### config.mk
export PLATFORM = asap7
export DESIGN_NAME = load_store_unit_flat
export DESIGN_NICKNAME = d
export VERILOG_FILES = /design/src/rtl/lsu_pkg.sv /design/src/rtl/load_store_unit_if.sv /design/src/rtl/lsu_align.sv /design/src/rtl/load_store_unit.sv /design/src/flat_wrapper.sv
export SDC_FILE = /design/constraint.sdc
export NUM_CORES = 1
export LEC_CHECK = 0
export BUFFER_PORTS_ARGS = -buffer_cell BUFx3_ASAP7_75t_R
export CAP_MARGIN = 10
export CORE_MARGIN = 1.5
export CORE_UTILIZATION = 50
export CORNER = BC
export DETAILED_ROUTE_END_ITERATION = 6
export PLACE_DENSITY = 0.77
export SLEW_MARGIN = 20
export SYNTH_ARGS = -nofsm -noshare
export SYNTH_HDL_FRONTEND = slang
export SYNTH_HIERARCHICAL = 1
export SYNTH_MINIMUM_KEEP_SIZE = 0
export SYNTH_SLANG_ARGS = --single-unit
### constraint.sdc
# times in ps, capacitances in fF
create_clock -name clk -period 380 [get_ports clk]
set_clock_uncertainty 15 [all_clocks]
set_input_delay 95 -clock clk [delete_from_list [all_inputs] [get_ports clk]]
set_output_delay 95 -clock clk [all_outputs]
set_load 5 [all_outputs]
### src/rtl/lsu_pkg.sv
// Load/store unit shared types: size encodings, FSM states
// and byte-lane helper functions.
package lsu_pkg;

   localparam logic [1:0] LSU_BYTE    = 2'd0;
   localparam logic [1:0] LSU_HALF    = 2'd1;
   localparam logic [1:0] LSU_WORD    = 2'd2;
   localparam logic [1:0] LSU_ILLEGAL = 2'd3;

   typedef enum logic [1:0] {
      IDLE    = 2'd0,
      ACCESS  = 2'd1,
      RESPOND = 2'd2
   } lsu_state_t;

   // Lane offset actually used; misaligned low bits are dropped.
   function automatic logic [1:0] lsu_offset(
      input logic [1:0] size,
      input logic [1:0] addr
   );
      case (size)
         LSU_HALF: return {addr[1], 1'b0};
         LSU_WORD: return 2'b00;
         default:  return addr;
      endcase
   endfunction

   function automatic logic [3:0] lsu_mask(
      input logic [1:0] size,
      input logic [1:0] off
   );
      case (size)
         LSU_BYTE: return 4'b0001 << off;
         LSU_HALF: return 4'b0011 << off;
         LSU_WORD: return 4'b1111;
         default:  return 4'b0000;
      endcase
   endfunction

   function automatic logic [4:0] lsu_shift(input logic [1:0] off);
      return {off, 3'b000};
   endfunction

   function automatic logic lsu_misaligned(
      input logic [1:0] size,
      input logic [1:0] addr
   );
      case (size)
         LSU_HALF: return addr[0];
         LSU_WORD: return |addr;
         default:  return 1'b0;
      endcase
   endfunction

endpackage

### src/rtl/load_store_unit_if.sv
// Request/response handshake and RAM port bundle of the
// load/store unit.
interface load_store_unit_if;

   logic        req_valid_in;
   logic        req_ready_out;
   logic        req_write_in;
   logic [1:0]  req_size_in;
   logic        req_unsigned_in;
   logic [31:0] req_address_in;
   logic [31:0] req_value_in;

   logic        rsp_valid_out;
   logic        rsp_ready_in;
   logic [31:0] rsp_value_out;
   logic        rsp_fault_out;

   logic [31:0] ram_address_out;
   logic [3:0]  ram_write_mask_out;
   logic [31:0] ram_write_value_out;
   logic [31:0] ram_read_value_in;

   modport master (
      output req_valid_in, req_write_in, req_size_in,
      output req_unsigned_in, req_address_in, req_value_in,
      output rsp_ready_in, ram_read_value_in,
      input  req_ready_out, rsp_valid_out, rsp_value_out,
      input  rsp_fault_out, ram_address_out,
      input  ram_write_mask_out, ram_write_value_out
   );

   modport slave (
      input  req_valid_in, req_write_in, req_size_in,
      input  req_unsigned_in, req_address_in, req_value_in,
      input  rsp_ready_in, ram_read_value_in,
      output req_ready_out, rsp_valid_out, rsp_value_out,
      output rsp_fault_out, ram_address_out,
      output ram_write_mask_out, ram_write_value_out
   );

endinterface

### src/rtl/lsu_align.sv
// Byte-lane alignment: store mask and lane replication,
// load extraction with sign/zero extension.
module lsu_align
   import lsu_pkg::*;
(
   input  logic [1:0]  size_in,
   input  logic        unsigned_in,
   input  logic        write_in,
   input  logic [1:0]  offset_in,
   input  logic [31:0] store_value_in,
   input  logic [31:0] read_value_in,
   output logic [3:0]  write_mask_out,
   output logic [31:0] write_value_out,
   output logic [31:0] load_value_out
);

   logic [31:0] shifted;

   always_comb begin
      write_mask_out  = 4'b0000;
      write_value_out = store_value_in;
      load_value_out  = 32'd0;
      shifted         = read_value_in >> lsu_shift(offset_in);
      if (write_in) begin
         write_mask_out = lsu_mask(size_in, offset_in);
      end
      case (size_in)
         LSU_BYTE: begin
            write_value_out = {4{store_value_in[7:0]}};
            load_value_out  = unsigned_in
               ? {24'd0, shifted[7:0]}
               : {{24{shifted[7]}}, shifted[7:0]};
         end
         LSU_HALF: begin
            write_value_out = {2{store_value_in[15:0]}};
            load_value_out  = unsigned_in
               ? {16'd0, shifted[15:0]}
               : {{16{shifted[15]}}, shifted[15:0]};
         end
         default: begin
            load_value_out = shifted;
         end
      endcase
   end

endmodule

### src/rtl/load_store_unit.sv
// Single-outstanding load/store unit: IDLE -> ACCESS -> RESPOND.
// LSU_MISALIGN_TRAP_EN makes misaligned half/word accesses fault.
module load_store_unit
   import lsu_pkg::*;
(
   input  logic             clk,
   input  logic             reset,
   load_store_unit_if.slave bus
);

   lsu_state_t  state_q, state_d;
   logic [31:0] addr_q, addr_d;
   logic [1:0]  size_q, size_d;
   logic        unsigned_q, unsigned_d;
   logic        write_q, write_d;
   logic [31:0] store_q, store_d;
   logic [31:0] rsp_value_q, rsp_value_d;
   logic        rsp_fault_q, rsp_fault_d;

   logic        req_illegal;
   logic        in_access;
   logic        in_respond;
   logic [3:0]  align_mask;
   logic [31:0] align_wdata;
   logic [31:0] align_load;

   lsu_align u_align (
      .size_in        (size_q),
      .unsigned_in    (unsigned_q),
      .write_in       (write_q),
      .offset_in      (lsu_offset(size_q, addr_q[1:0])),
      .store_value_in (store_q),
      .read_value_in  (bus.ram_read_value_in),
      .write_mask_out (align_mask),
      .write_value_out(align_wdata),
      .load_value_out (align_load)
   );

   always_comb begin
      req_illegal = (bus.req_size_in == LSU_ILLEGAL);
`ifdef LSU_MISALIGN_TRAP_EN
      req_illegal = req_illegal |
         lsu_misaligned(bus.req_size_in, bus.req_address_in[1:0]);
`else
      req_illegal = req_illegal | 1'b0;
`endif
   end

   always_comb begin
      state_d     = state_q;
      addr_d      = addr_q;
      size_d      = size_q;
      unsigned_d  = unsigned_q;
      write_d     = write_q;
      store_d     = store_q;
      rsp_value_d = rsp_value_q;
      rsp_fault_d = rsp_fault_q;
      case (state_q)
         IDLE: begin
            if (bus.req_valid_in) begin
               addr_d      = bus.req_address_in;
               size_d      = bus.req_size_in;
               unsigned_d  = bus.req_unsigned_in;
               write_d     = bus.req_write_in;
               store_d     = bus.req_value_in;
               rsp_value_d = 32'd0;
               rsp_fault_d = req_illegal;
               state_d     = req_illegal ? RESPOND : ACCESS;
            end
         end
         ACCESS: begin
            rsp_value_d = write_q ? 32'd0 : align_load;
            rsp_fault_d = 1'b0;
            state_d     = RESPOND;
         end
         RESPOND: begin
            if (bus.rsp_ready_in) begin
               state_d = IDLE;
            end
         end
         default: begin
            state_d = IDLE;
         end
      endcase
   end

   always_ff @(posedge clk or posedge reset) begin
      if (reset) begin
         state_q     <= IDLE;
         addr_q      <= 32'd0;
         size_q      <= LSU_BYTE;
         unsigned_q  <= 1'b0;
         write_q     <= 1'b0;
         store_q     <= 32'd0;
         rsp_value_q <= 32'd0;
         rsp_fault_q <= 1'b0;
      end else begin
         state_q     <= state_d;
         addr_q      <= addr_d;
         size_q      <= size_d;
         unsigned_q  <= unsigned_d;
         write_q     <= write_d;
         store_q     <= store_d;
         rsp_value_q <= rsp_value_d;
         rsp_fault_q <= rsp_fault_d;
      end
   end

   // RAM port is live only in ACCESS, so each store writes once.
   assign in_access  = (state_q == ACCESS);
   assign in_respond = (state_q == RESPOND);

   assign bus.req_ready_out       = (state_q == IDLE);
   assign bus.rsp_valid_out       = in_respond;
   assign bus.rsp_value_out       = in_respond ? rsp_value_q : 32'd0;
   assign bus.rsp_fault_out       = in_respond & rsp_fault_q;
   assign bus.ram_address_out     =
      in_access ? {addr_q[31:2], 2'b00} : 32'd0;
   assign bus.ram_write_mask_out  = in_access ? align_mask : 4'b0000;
   assign bus.ram_write_value_out = in_access ? align_wdata : 32'd0;

endmodule

### src/flat_wrapper.sv
// flat-port wrapper written by rule: the top's interface ports become plain ports
module load_store_unit_flat import lsu_pkg::*;
  (clk, reset, bus_req_valid_in, bus_req_write_in, bus_req_size_in, bus_req_unsigned_in, bus_req_address_in, bus_req_value_in, bus_rsp_ready_in, bus_ram_read_value_in, bus_req_ready_out, bus_rsp_valid_out, bus_rsp_value_out, bus_rsp_fault_out, bus_ram_address_out, bus_ram_write_mask_out, bus_ram_write_value_out);
  load_store_unit_if bus_i ();
  input  logic clk;
  input  logic reset;
  input wire logic [$bits(bus_i.req_valid_in)-1:0] bus_req_valid_in;
  input wire logic [$bits(bus_i.req_write_in)-1:0] bus_req_write_in;
  input wire logic [$bits(bus_i.req_size_in)-1:0] bus_req_size_in;
  input wire logic [$bits(bus_i.req_unsigned_in)-1:0] bus_req_unsigned_in;
  input wire logic [$bits(bus_i.req_address_in)-1:0] bus_req_address_in;
  input wire logic [$bits(bus_i.req_value_in)-1:0] bus_req_value_in;
  input wire logic [$bits(bus_i.rsp_ready_in)-1:0] bus_rsp_ready_in;
  input wire logic [$bits(bus_i.ram_read_value_in)-1:0] bus_ram_read_value_in;
  output wire logic [$bits(bus_i.req_ready_out)-1:0] bus_req_ready_out;
  output wire logic [$bits(bus_i.rsp_valid_out)-1:0] bus_rsp_valid_out;
  output wire logic [$bits(bus_i.rsp_value_out)-1:0] bus_rsp_value_out;
  output wire logic [$bits(bus_i.rsp_fault_out)-1:0] bus_rsp_fault_out;
  output wire logic [$bits(bus_i.ram_address_out)-1:0] bus_ram_address_out;
  output wire logic [$bits(bus_i.ram_write_mask_out)-1:0] bus_ram_write_mask_out;
  output wire logic [$bits(bus_i.ram_write_value_out)-1:0] bus_ram_write_value_out;
  assign bus_i.req_valid_in = bus_req_valid_in;
  assign bus_i.req_write_in = bus_req_write_in;
  assign bus_i.req_size_in = bus_req_size_in;
  assign bus_i.req_unsigned_in = bus_req_unsigned_in;
  assign bus_i.req_address_in = bus_req_address_in;
  assign bus_i.req_value_in = bus_req_value_in;
  assign bus_i.rsp_ready_in = bus_rsp_ready_in;
  assign bus_i.ram_read_value_in = bus_ram_read_value_in;
  assign bus_req_ready_out = bus_i.req_ready_out;
  assign bus_rsp_valid_out = bus_i.rsp_valid_out;
  assign bus_rsp_value_out = bus_i.rsp_value_out;
  assign bus_rsp_fault_out = bus_i.rsp_fault_out;
  assign bus_ram_address_out = bus_i.ram_address_out;
  assign bus_ram_write_mask_out = bus_i.ram_write_mask_out;
  assign bus_ram_write_value_out = bus_i.ram_write_value_out;
  load_store_unit u_core (.clk(clk), .reset(reset), .bus(bus_i));
endmodule
==> results.cfg, run 1 <==
[place]
placed_area_um2 = 115
gp_congestion = 0.596
hpwl_um = 1730
port_buffers = 204

[synthesis]
syn_inst = 725
syn_area_um2 = 95.3
yosysSeqAreaShare_pct = 41.0
synth_common_cells = 103 x DFFASRHQNx1, 80 x AND3x1, 78 x AO21x1
ys_top_cells_by_area = DFFASRHQNx1 41%, OA21x2 8.1%, AND3x1 7.3%, AO21x1 7.2%, AND2x2 6.4%
synth_top_area_share_pct = 41.0
synth_comb_area_leader = simple AND/OR/NAND/NOR gates
synth-compound-area-share_pct = 22.9
ys_ff_latch = 103
syn_area_per_cell_um2 = 0.131
synth-xor-area-share_pct = 0.168
synthArstFlopShare_pct = 100
yosys.area_share.simple_pct = 24.6
ys_warn_count = 34
synthAdderAreaFrac_pct = 0
synth_ff_type = DFFASRHQNx1
yosysUniqueCellTypes = 28
yosys.area.top_type = DFFASRHQNx1
synth.most_common_cell = DFFASRHQNx1

[worst_setup_path]
cp_slowest_cell = DFFASRHQNx1
end_kind = primary output
r2r_slack_ps = 48
crit_buf_inv = 2
worstPathRequired_ps = 270
crit_fanout = 27
startpoint_type = flop
cp_slowest_stage_delay_ps = 54
path_class = reg2out
critPathArrivalTime_ps = 259
path_cells = XOR2x2 -> NOR2x1 -> BUFx4f -> AND3x1 -> OA21x2 -> OA21x2 -> AND3x1 -> BUFx3
crit_family = flip-flops

[drt]
wirelength_m2_um = 788
dr_wl_m3_um = 1080
highest_layer = M5
totalWireLength_um = 2350
num_vias = 7499
routed_via_density = 6.86
m4_length_um = 317
drc = 0
dr.pass1.iters = 4
ant_nets = 0
drtIter0Drc = 318
routedWlPerCell_um = 2.15

[clocking]
clockBufferDepth = 2
clk_pin_slew_ps = 23
cts_buffers = 9
htreeDepth = 3
root_buffer = BUFx4
tritoncts = built
insertion_delay_ps = 50
holdBufCountCts = 0
clock_sinks = 103

[sta]
setup_viol_count_final = 0
fmax_mhz = 2710
post-route-period-util_pct = 97.0
fin_setup_tns_ps = 0
relSlewSlack_pct = 41.3
min_period_ps = 369
worst_pin_slew_ps = 188
slew_violations = 0
rsz0062_at_grt = no
hold_viol = 0

[min_path]
hp-class = reg2reg

[finish]
drive_gt1_share_pct = 40.5
ff_latch_area_um2 = 39.0
multiInputGateArea_um2 = 45.4
nets = 1092
antennaDiodeCount = 0
final_area_um2 = 117
nFillCells = 1087
syn_to_final_growth_pct = 22.8
utilization_pct = 62.9

[floorplanning]
die_x_um = 16.8
core.rowCount = 50
die_area_um2 = 282
start_util_pct = 51.3
boundaryPins = 207
die_y_um = 16.8
core_area_um2 = 186

[run]
maxCapViolations = 0

[pwr]
power.density_mw_per_mm2 = 22600
post-layout-total-power_mw = 2.64
vdd_drop_max_v = 0.00657
p_leak_nw = 64.7

[status]
outcome = complete, no violations

[global_routing]
grt_pass1_wl_um = 3590
first_global_vias = 6876
grt_max_degree = 90
grt_usage_pct = 9.91
grt_overflow = 0
## placed cells by master, fill, tap and decap left out
| cell | count |
|---|---|
| TIEHIx1 | 103 |
| AOI21x1 | 4 |
| TIELOx1 | 2 |
| BUFx3 | 218 |
| NAND2x2 | 10 |
| CKINVDCx5p33 | 1 |
| OA21x2 | 76 |
| AO32x1 | 33 |
| NOR2x1 | 33 |
| OAI21x1 | 2 |
| AND3x1 | 80 |
| NAND2x1 | 60 |
| XOR2x2 | 1 |
| BUFx4f | 1 |
| AND2x4 | 1 |
| BUFx2 | 1 |
| AOI211x1 | 2 |
| NAND3x2 | 1 |
| AO21x1 | 78 |
| INVx4 | 1 |
| OR2x2 | 1 |
| INVx2 | 4 |
| INVx3 | 2 |
| AND2x2 | 70 |
| INVx1 | 73 |
| OR3x1 | 2 |
| BUFx6f | 2 |
| BUFx4 | 9 |
| AO221x1 | 16 |
| DFFASRHQNx1 | 103 |
| BUFx8 | 2 |
| BUFx12 | 1 |
## cell type report
type,instances,area share (%)
well taps,100,2.49
inverters,78,2.99
multi-input cells,470,38.8
repair buffers,221,16.7
tie cells,105,3.93
clock inverters,3,0.411
clock buffers,13,1.35
flip-flops and latches,103,33.4
## worst reg2reg max path: cells and delay by family (launching register included)
family / cells / stage delay (ps)
AOI/OAI and AO/OA: 5 / 188
DFF: 1 / 54
and+or+nand+nor: 1 / 23
buffers and inverters: 2 / 48
## layer usage
layer / vias to the layer above / global-route usage [%]
M5: 0 / 4.42
M4: 138 / 4.63
M2: 3966 / 21.2
M1: 2840 / -
M7: - / 0
M3: 555 / 18.6
M6: 0 / 0
## logic make-up after synthesis
logic type	count (synthesis)
xor gates and xnor gates	1
DFF	103
AOI/OAI and AO/OA	211
and+or+nand+nor	258
buffers and inverters	150
other	2
## sequential cells by signal, indices dropped and copies added (netlist names)
name	count
u_core/unsigned_q	1
u_core/state_q	2
u_core/addr_q	32
u_core/store_q	32
u_core/rsp_fault_q	1
u_core/rsp_value_q	32
u_core/write_q	1
u_core/size_q	2
## path summary, 6_finish.rpt
kind                                        from                         to  cells after the start
max                             u_core/size_q[1]  bus_ram_write_mask_out[2]                      8
min                        u_core/rsp_value_q[9]      u_core/rsp_value_q[9]                      2
max reg2reg                     u_core/size_q[1]     u_core/rsp_value_q[27]                      8
min reg2reg                u_core/rsp_value_q[9]      u_core/rsp_value_q[9]                      2
max in group asynchronous                  reset         u_core/store_q[13]                      3
min in group asynchronous                  reset     u_core/rsp_value_q[20]                      2
## power breakdown
group	internal [mW]	switching, mW	leakage [nW]
Combinational	0.799	0.849	51.3
Clock	0.107	0.142	1.47
Sequential	0.618	0.127	11.9
Total	1.52	1.12	64.7
## metrics by stage
stage	instances	worst slack, ps	hold WS [ps]
after global routing	1093	1.81	30.7
after detailed placement	1075	49.4	31.6
after floorplan	828	68.0	29.9
final	1093	11.3	31.8
after global placement	1075	52.4	31.1
after CTS	1091	0.834	31.7
## timing repair
item | in CTS | in global routing
setup buffers | 0 | 2
setup endpoints to repair | 0 | 2
resized for setup | 0 | 2
endpoints found under the hold margin | 0 | 0
Note: power is estimated with default switching activity, not from simulation.
==> run 2, diff against run 1 <==
--- a/config.mk
+++ b/config.mk
@@ -7,11 +7,13 @@
 export LEC_CHECK = 0
 export BUFFER_PORTS_ARGS = -buffer_cell BUFx3_ASAP7_75t_R
 export CAP_MARGIN = 10
+export CELL_PAD_IN_SITES_DETAIL_PLACEMENT = 1
+export CELL_PAD_IN_SITES_GLOBAL_PLACEMENT = 1
 export CORE_MARGIN = 1.5
-export CORE_UTILIZATION = 50
+export CORE_UTILIZATION = 45
 export CORNER = BC
 export DETAILED_ROUTE_END_ITERATION = 6
-export PLACE_DENSITY = 0.77
+export PLACE_DENSITY = 0.88
 export SLEW_MARGIN = 20
 export SYNTH_ARGS = -nofsm -noshare
 export SYNTH_HDL_FRONTEND = slang
==> results.cfg, run 2 (synthesis gave the netlist of run 1 again) <==
[clocking]
cts_buffers = 9
clock_sinks = 103
insertion_delay_ps = 51
clockBufferDepth = 2
clk_pin_slew_ps = 25
htreeDepth = 3
tritoncts = built
root_buffer = BUFx4

[worst_setup_path]
r2r_slack_ps = 72
crit_fanout = 28
critPathArrivalTime_ps = 257
timing.rr.end = u_core/rsp_value_q[30]
r2r_start = u_core/size_q[1]
startpoint_type = flop
worstPathRequired_ps = 270
path_class = reg2out
end_kind = primary output
reg2reg_depth = 9

[sta]
min_period_ps = 367
fin_setup_tns_ps = 0
relSlewSlack_pct = 54.9
rsz0062_at_grt = no
hold_viol = 0
post-route-period-util_pct = 96.7
worst_pin_slew_ps = 144
fmax_mhz = 2720
setup_viol_count_final = 0
layout_setup_ws_ps = 12.6
slew_violations = 0

[global_routing]
grt_overflow = 0
grt_max_degree = 70
first_global_vias = 7222
grt_usage_pct = 9.96
grt_pass1_wl_um = 3900

[finish]
mostFrequentLayoutCells = 219 x BUFx3, 103 x DFFASRHQNx1, 103 x TIEHIx1, 80 x AND3x1, 78 x AO21x1
top_regs = u_core/addr_q (32), u_core/rsp_value_q (32), u_core/store_q (32)
ff_latch_area_um2 = 39.0
drive_gt1_share_pct = 40.7
antennaDiodeCount = 0
nets = 1093
final_common_cell = BUFx3
syn_to_final_growth_pct = 23.2
nFillCells = 1605
multiInputGateArea_um2 = 45.4

[drt]
wirelength_m2_um = 874
dr.pass1.iters = 5
drtIter0Drc = 276
totalWireLength_um = 2550
ant_nets = 0
num_vias = 7684
drc = 0
routedWlPerCell_um = 2.32
dr_wl_m3_um = 1230
routed_via_density = 6.99
m4_length_um = 300

[place]
hpwl_um = 1920
port_buffers = 204
dp_slack_ps = 53.6
gp_congestion = 0.582

[status]
outcome = complete, no violations

[floorplanning]
die_area_um2 = 308
boundaryPins = 207
core_area_um2 = 208
core.rowCount = 53
die_y_um = 17.6
start_util_pct = 45.8
die_x_um = 17.6

[run]
maxCapViolations = 0

[min_path]
hp-class = in2async

[pwr]
vdd_drop_max_v = 0.00589
power.density_mw_per_mm2 = 22500
p_leak_nw = 64.8
-- run 2: cell types whose count changed in the layout (fill, tap and decap cells not counted) --
cell          change
INVx5             +3
BUFx8             -2
CKINVDCx6p67      +2
INVx1             -2
INVx2             +2
BUFx12            -1
BUFx2             -1
BUFx3             +1
BUFx4f            -1
BUFx6f            +1
CKINVDCx5p33      -1
INVx3             -1
INVx4             +1
-- run 2: through the flow --
| step | hold slack, ps | utilization (%) | area (um^2) | instances | total power [mW] |
|---|---|---|---|---|---|
| 2_1_floorplan | 29.9 | - | 99.8 | 828 | 2.24 |
| 3_3_place_gp | 30.9 | 55.4 | 115 | 1083 | 2.39 |
| 3_5_place_dp | 31.7 | 55.4 | 115 | 1083 | 2.41 |
| 4_1_cts | 30.7 | 56.4 | 117 | 1099 | 2.64 |
| 5_1_grt | 28.9 | 56.4 | 117 | 1100 | 2.73 |
| 6_report | 31.0 | 56.4 | 117 | 1100 | 2.64 |
-- run 2: final cells by class --
cell class	count	area share (%)
multi-input cells	470	38.7
flip-flops and latches	103	33.3
repair buffers	222	16.7
tie cells	105	3.91
inverters	78	3.01
well taps	106	2.63
clock inverters	7	1.01
clock buffers	9	0.783
-- run 2: worst max path at each step --
stage | end | startpoint | cells after the start
final | bus_ram_write_mask_out[2] | u_core/size_q[1] | 8
after global routing | bus_ram_write_mask_out[2] | u_core/size_q[1] | 8
after CTS | bus_ram_write_mask_out[2] | u_core/size_q[0] | 8
after detailed placement | bus_ram_write_mask_out[1] | u_core/size_q[0] | 6
after global placement | bus_ram_write_mask_out[3] | u_core/size_q[0] | 6
after floorplan | bus_ram_write_mask_out[1] | u_core/size_q[1] | 8
-- run 2: routing by layer --
metal	up-vias	GRT usage [%]	part of all wire, %
M4	126	4.49	12
M2	4148	21.0	34
M3	566	19.7	48
M5	2	3.82	5.8
M6	0	0	0
M1	2842	-	-
M7	-	0	0
-- run 2: timing repair --
action,in CTS,in global routing
endpoints found under the setup margin,11,3
setup buffers,0,1
hold buffers,0,0
hold endpoints to repair,0,0
resized for setup,2,1
-- run 2: worst max-delay path, stage by stage (launching register included) --
cell and delay (ps):
DFFASRHQNx1 53, INVx1 19, AOI21x1 16, INVx3 26
AND3x1 22, OA21x2 17, OA21x2 16, AND3x1 18
BUFx3 17
-- run 2: power breakdown --
group	internal (mW)	leakage, nW	switching (mW)	total [mW]
registers	0.618	11.9	0.127	0.745
clock network	0.0742	1.29	0.162	0.236
logic	0.790	51.6	0.873	1.66
total	1.48	64.8	1.16	2.64
==> run 3, diff against run 2 <==
--- a/config.mk
+++ b/config.mk
@@ -5,15 +5,17 @@
 export SDC_FILE = /design/constraint.sdc
 export NUM_CORES = 1
 export LEC_CHECK = 0
+export ABC_CLOCK_PERIOD_IN_PS = 380
 export BUFFER_PORTS_ARGS = -buffer_cell BUFx3_ASAP7_75t_R
 export CAP_MARGIN = 10
 export CELL_PAD_IN_SITES_DETAIL_PLACEMENT = 1
 export CELL_PAD_IN_SITES_GLOBAL_PLACEMENT = 1
 export CORE_MARGIN = 1.5
-export CORE_UTILIZATION = 45
+export CORE_UTILIZATION = 46
 export CORNER = BC
+export CTS_BUF_LIST = BUFx4_ASAP7_75t_R
 export DETAILED_ROUTE_END_ITERATION = 6
-export PLACE_DENSITY = 0.88
+export PLACE_DENSITY = 0.89
 export SLEW_MARGIN = 20
 export SYNTH_ARGS = -nofsm -noshare
 export SYNTH_HDL_FRONTEND = slang
==> results.cfg, run 3 (synthesis gave the netlist of run 1 again) <==
[min_path]
hp-class = reg2reg
hold-path-cell-count = 2
hp-start = u_core/rsp_value_q[3]
worstHoldEndpoint = u_core/rsp_value_q[3]

[sta]
fmax_mhz = 2720
fin_setup_tns_ps = 0
slew_violations = 0
min_period_ps = 368
hold_viol = 0
post-route-period-util_pct = 96.8
worst_pin_slew_ps = 157
setup_viol_count_final = 0
relSlewSlack_pct = 50.8
rsz0062_at_grt = no

[pwr]
p_leak_nw = 64.9
post-layout-total-power_mw = 2.64
vdd_drop_max_v = 0.00528
power.density_mw_per_mm2 = 22500

[global_routing]
grt_max_degree = 42
grt_pass1_wl_um = 3950
grt_usage_pct = 10.2
grt_overflow = 0
first_global_vias = 7249

[run]
maxCapViolations = 0

[clocking]
tritoncts = built
htreeDepth = 3
clock_sinks = 103
holdBufCountCts = 0
root_buffer = BUFx4
clk_pin_slew_ps = 25
cts_buffers = 9
insertion_delay_ps = 51
clockBufferDepth = 2

[floorplanning]
die_x_um = 17.4
die_y_um = 17.4
start_util_pct = 47.2
core_area_um2 = 202
die_area_um2 = 302
core.rowCount = 52
boundaryPins = 207

[finish]
nets = 1094
top_regs = u_core/addr_q (32), u_core/rsp_value_q (32), u_core/store_q (32)
drive_gt1_share_pct = 40.6
final_common_cell = BUFx3
final_area_um2 = 117
syn_to_final_growth_pct = 23.1
mostFrequentLayoutCells = 219 x BUFx3, 103 x DFFASRHQNx1, 103 x TIEHIx1, 80 x AND3x1, 78 x AO21x1
antennaDiodeCount = 0

[worst_setup_path]
critPathArrivalTime_ps = 258
cp_slowest_stage_delay_ps = 56
reg2reg_depth = 9
cp_slowest_cell = DFFASRHQNx1
critPathMostFrequentCell = BUFx3
startpoint_type = flop
timing.rr.end = u_core/rsp_value_q[29]
end_kind = primary output
r2r_start = u_core/size_q[0]
worstPathRequired_ps = 270
path_class = reg2out
crit_fanout = 9
path_cells = INVx1 -> BUFx3 -> NOR2x1 -> AND2x2 -> AO21x1 -> AND3x1 -> BUFx3
r2r_slack_ps = 67

[status]
outcome = complete, no violations

[drt]
drc = 0
ant_nets = 0
num_vias = 7627
drtIter0Drc = 268
routedWlPerCell_um = 2.35
routed_via_density = 6.94
dr.pass1.iters = 4
totalWireLength_um = 2590

[place]
hpwl_um = 1950
placed_area_um2 = 115
gp_congestion = 0.579
port_buffers = 204
-- run 3: cell count changes in the layout (fill, tap and decap cells not counted) --
cell,delta
INVx1,+2
BUFx6f,+1
CKINVDCx5p33,+1
CKINVDCx6p67,-1
INVx2,-1
INVx5,-1
-- run 3: worst max-delay path by stage --
| stage | startpoint | end | slack (ps) | cells past startpoint |
|---|---|---|---|---|
| 2_1_floorplan | u_core/size_q[1] | bus_ram_write_mask_out[1] | 68 | 8 |
| 3_3_place_gp | u_core/size_q[1] | bus_ram_write_mask_out[2] | 68 | 8 |
| 3_5_place_dp | u_core/size_q[1] | bus_ram_write_mask_out[2] | 63 | 8 |
| 4_1_cts | u_core/size_q[1] | bus_ram_write_mask_out[2] | 3 | 8 |
| 5_1_grt | u_core/size_q[0] | bus_ram_write_value_out[9] | 3 | 7 |
| 6_report | u_core/size_q[0] | bus_ram_write_value_out[9] | 12 | 7 |
-- run 3: critical path, delay by kind of cell, from the launching register on --
kind	cells	cell delay (ps)
AND/OR/NAND/NOR	3	60
flip-flops	1	56
AO/OA/AOI/OAI	1	16
buffers and inverters	3	72
-- run 3: timing repair --
action / 4_1_cts / 5_1_grt
setup buffers: 0 / 0
endpoints found under the setup margin: 0 / 4
resized for setup: 0 / 2
-- run 3: final cells by class --
cell class / instances / area [um^2]
fillers: 1563 / 84.3
multi-input cells: 470 / 45.4
flip-flops and latches: 103 / 39.0
repair buffers: 223 / 19.7
tie cells: 105 / 4.59
inverters: 78 / 3.51
well taps: 104 / 3.03
clock inverters: 7 / 1.09
clock buffers: 9 / 0.919
-- run 3: report_power, final --
group,total (mW),switching (mW),internal [mW]
Clock,0.230,0.158,0.0717
Sequential,0.750,0.133,0.618
Combinational,1.66,0.868,0.790
-- run 3: stage by stage --
step                      hold slack [ps]  setup WS (ps)  std cells  utilization (%)
after floorplan                      29.9           68.0        828                -
after global placement               31.1           68.4       1083             57.2
after detailed placement             31.4           63.5       1083             57.2
after CTS                            31.8           3.25       1099             58.2
after global routing                 28.3           2.60       1099             58.2
final                                31.9           12.2       1099             58.2
-- run 3: layer usage --
metal / wire, um / up-vias / share of wire, % / track usage, %
M7: 0 / - / 0 / 0
M6: 0 / 0 / 0 / 0
M5: 135 / 4 / 5.2 / 3.67
M4: 325 / 127 / 13 / 5.20
M3: 1260 / 503 / 49 / 20.4
M2: 871 / 4149 / 34 / 21.0
M1: - / 2844 / - / -
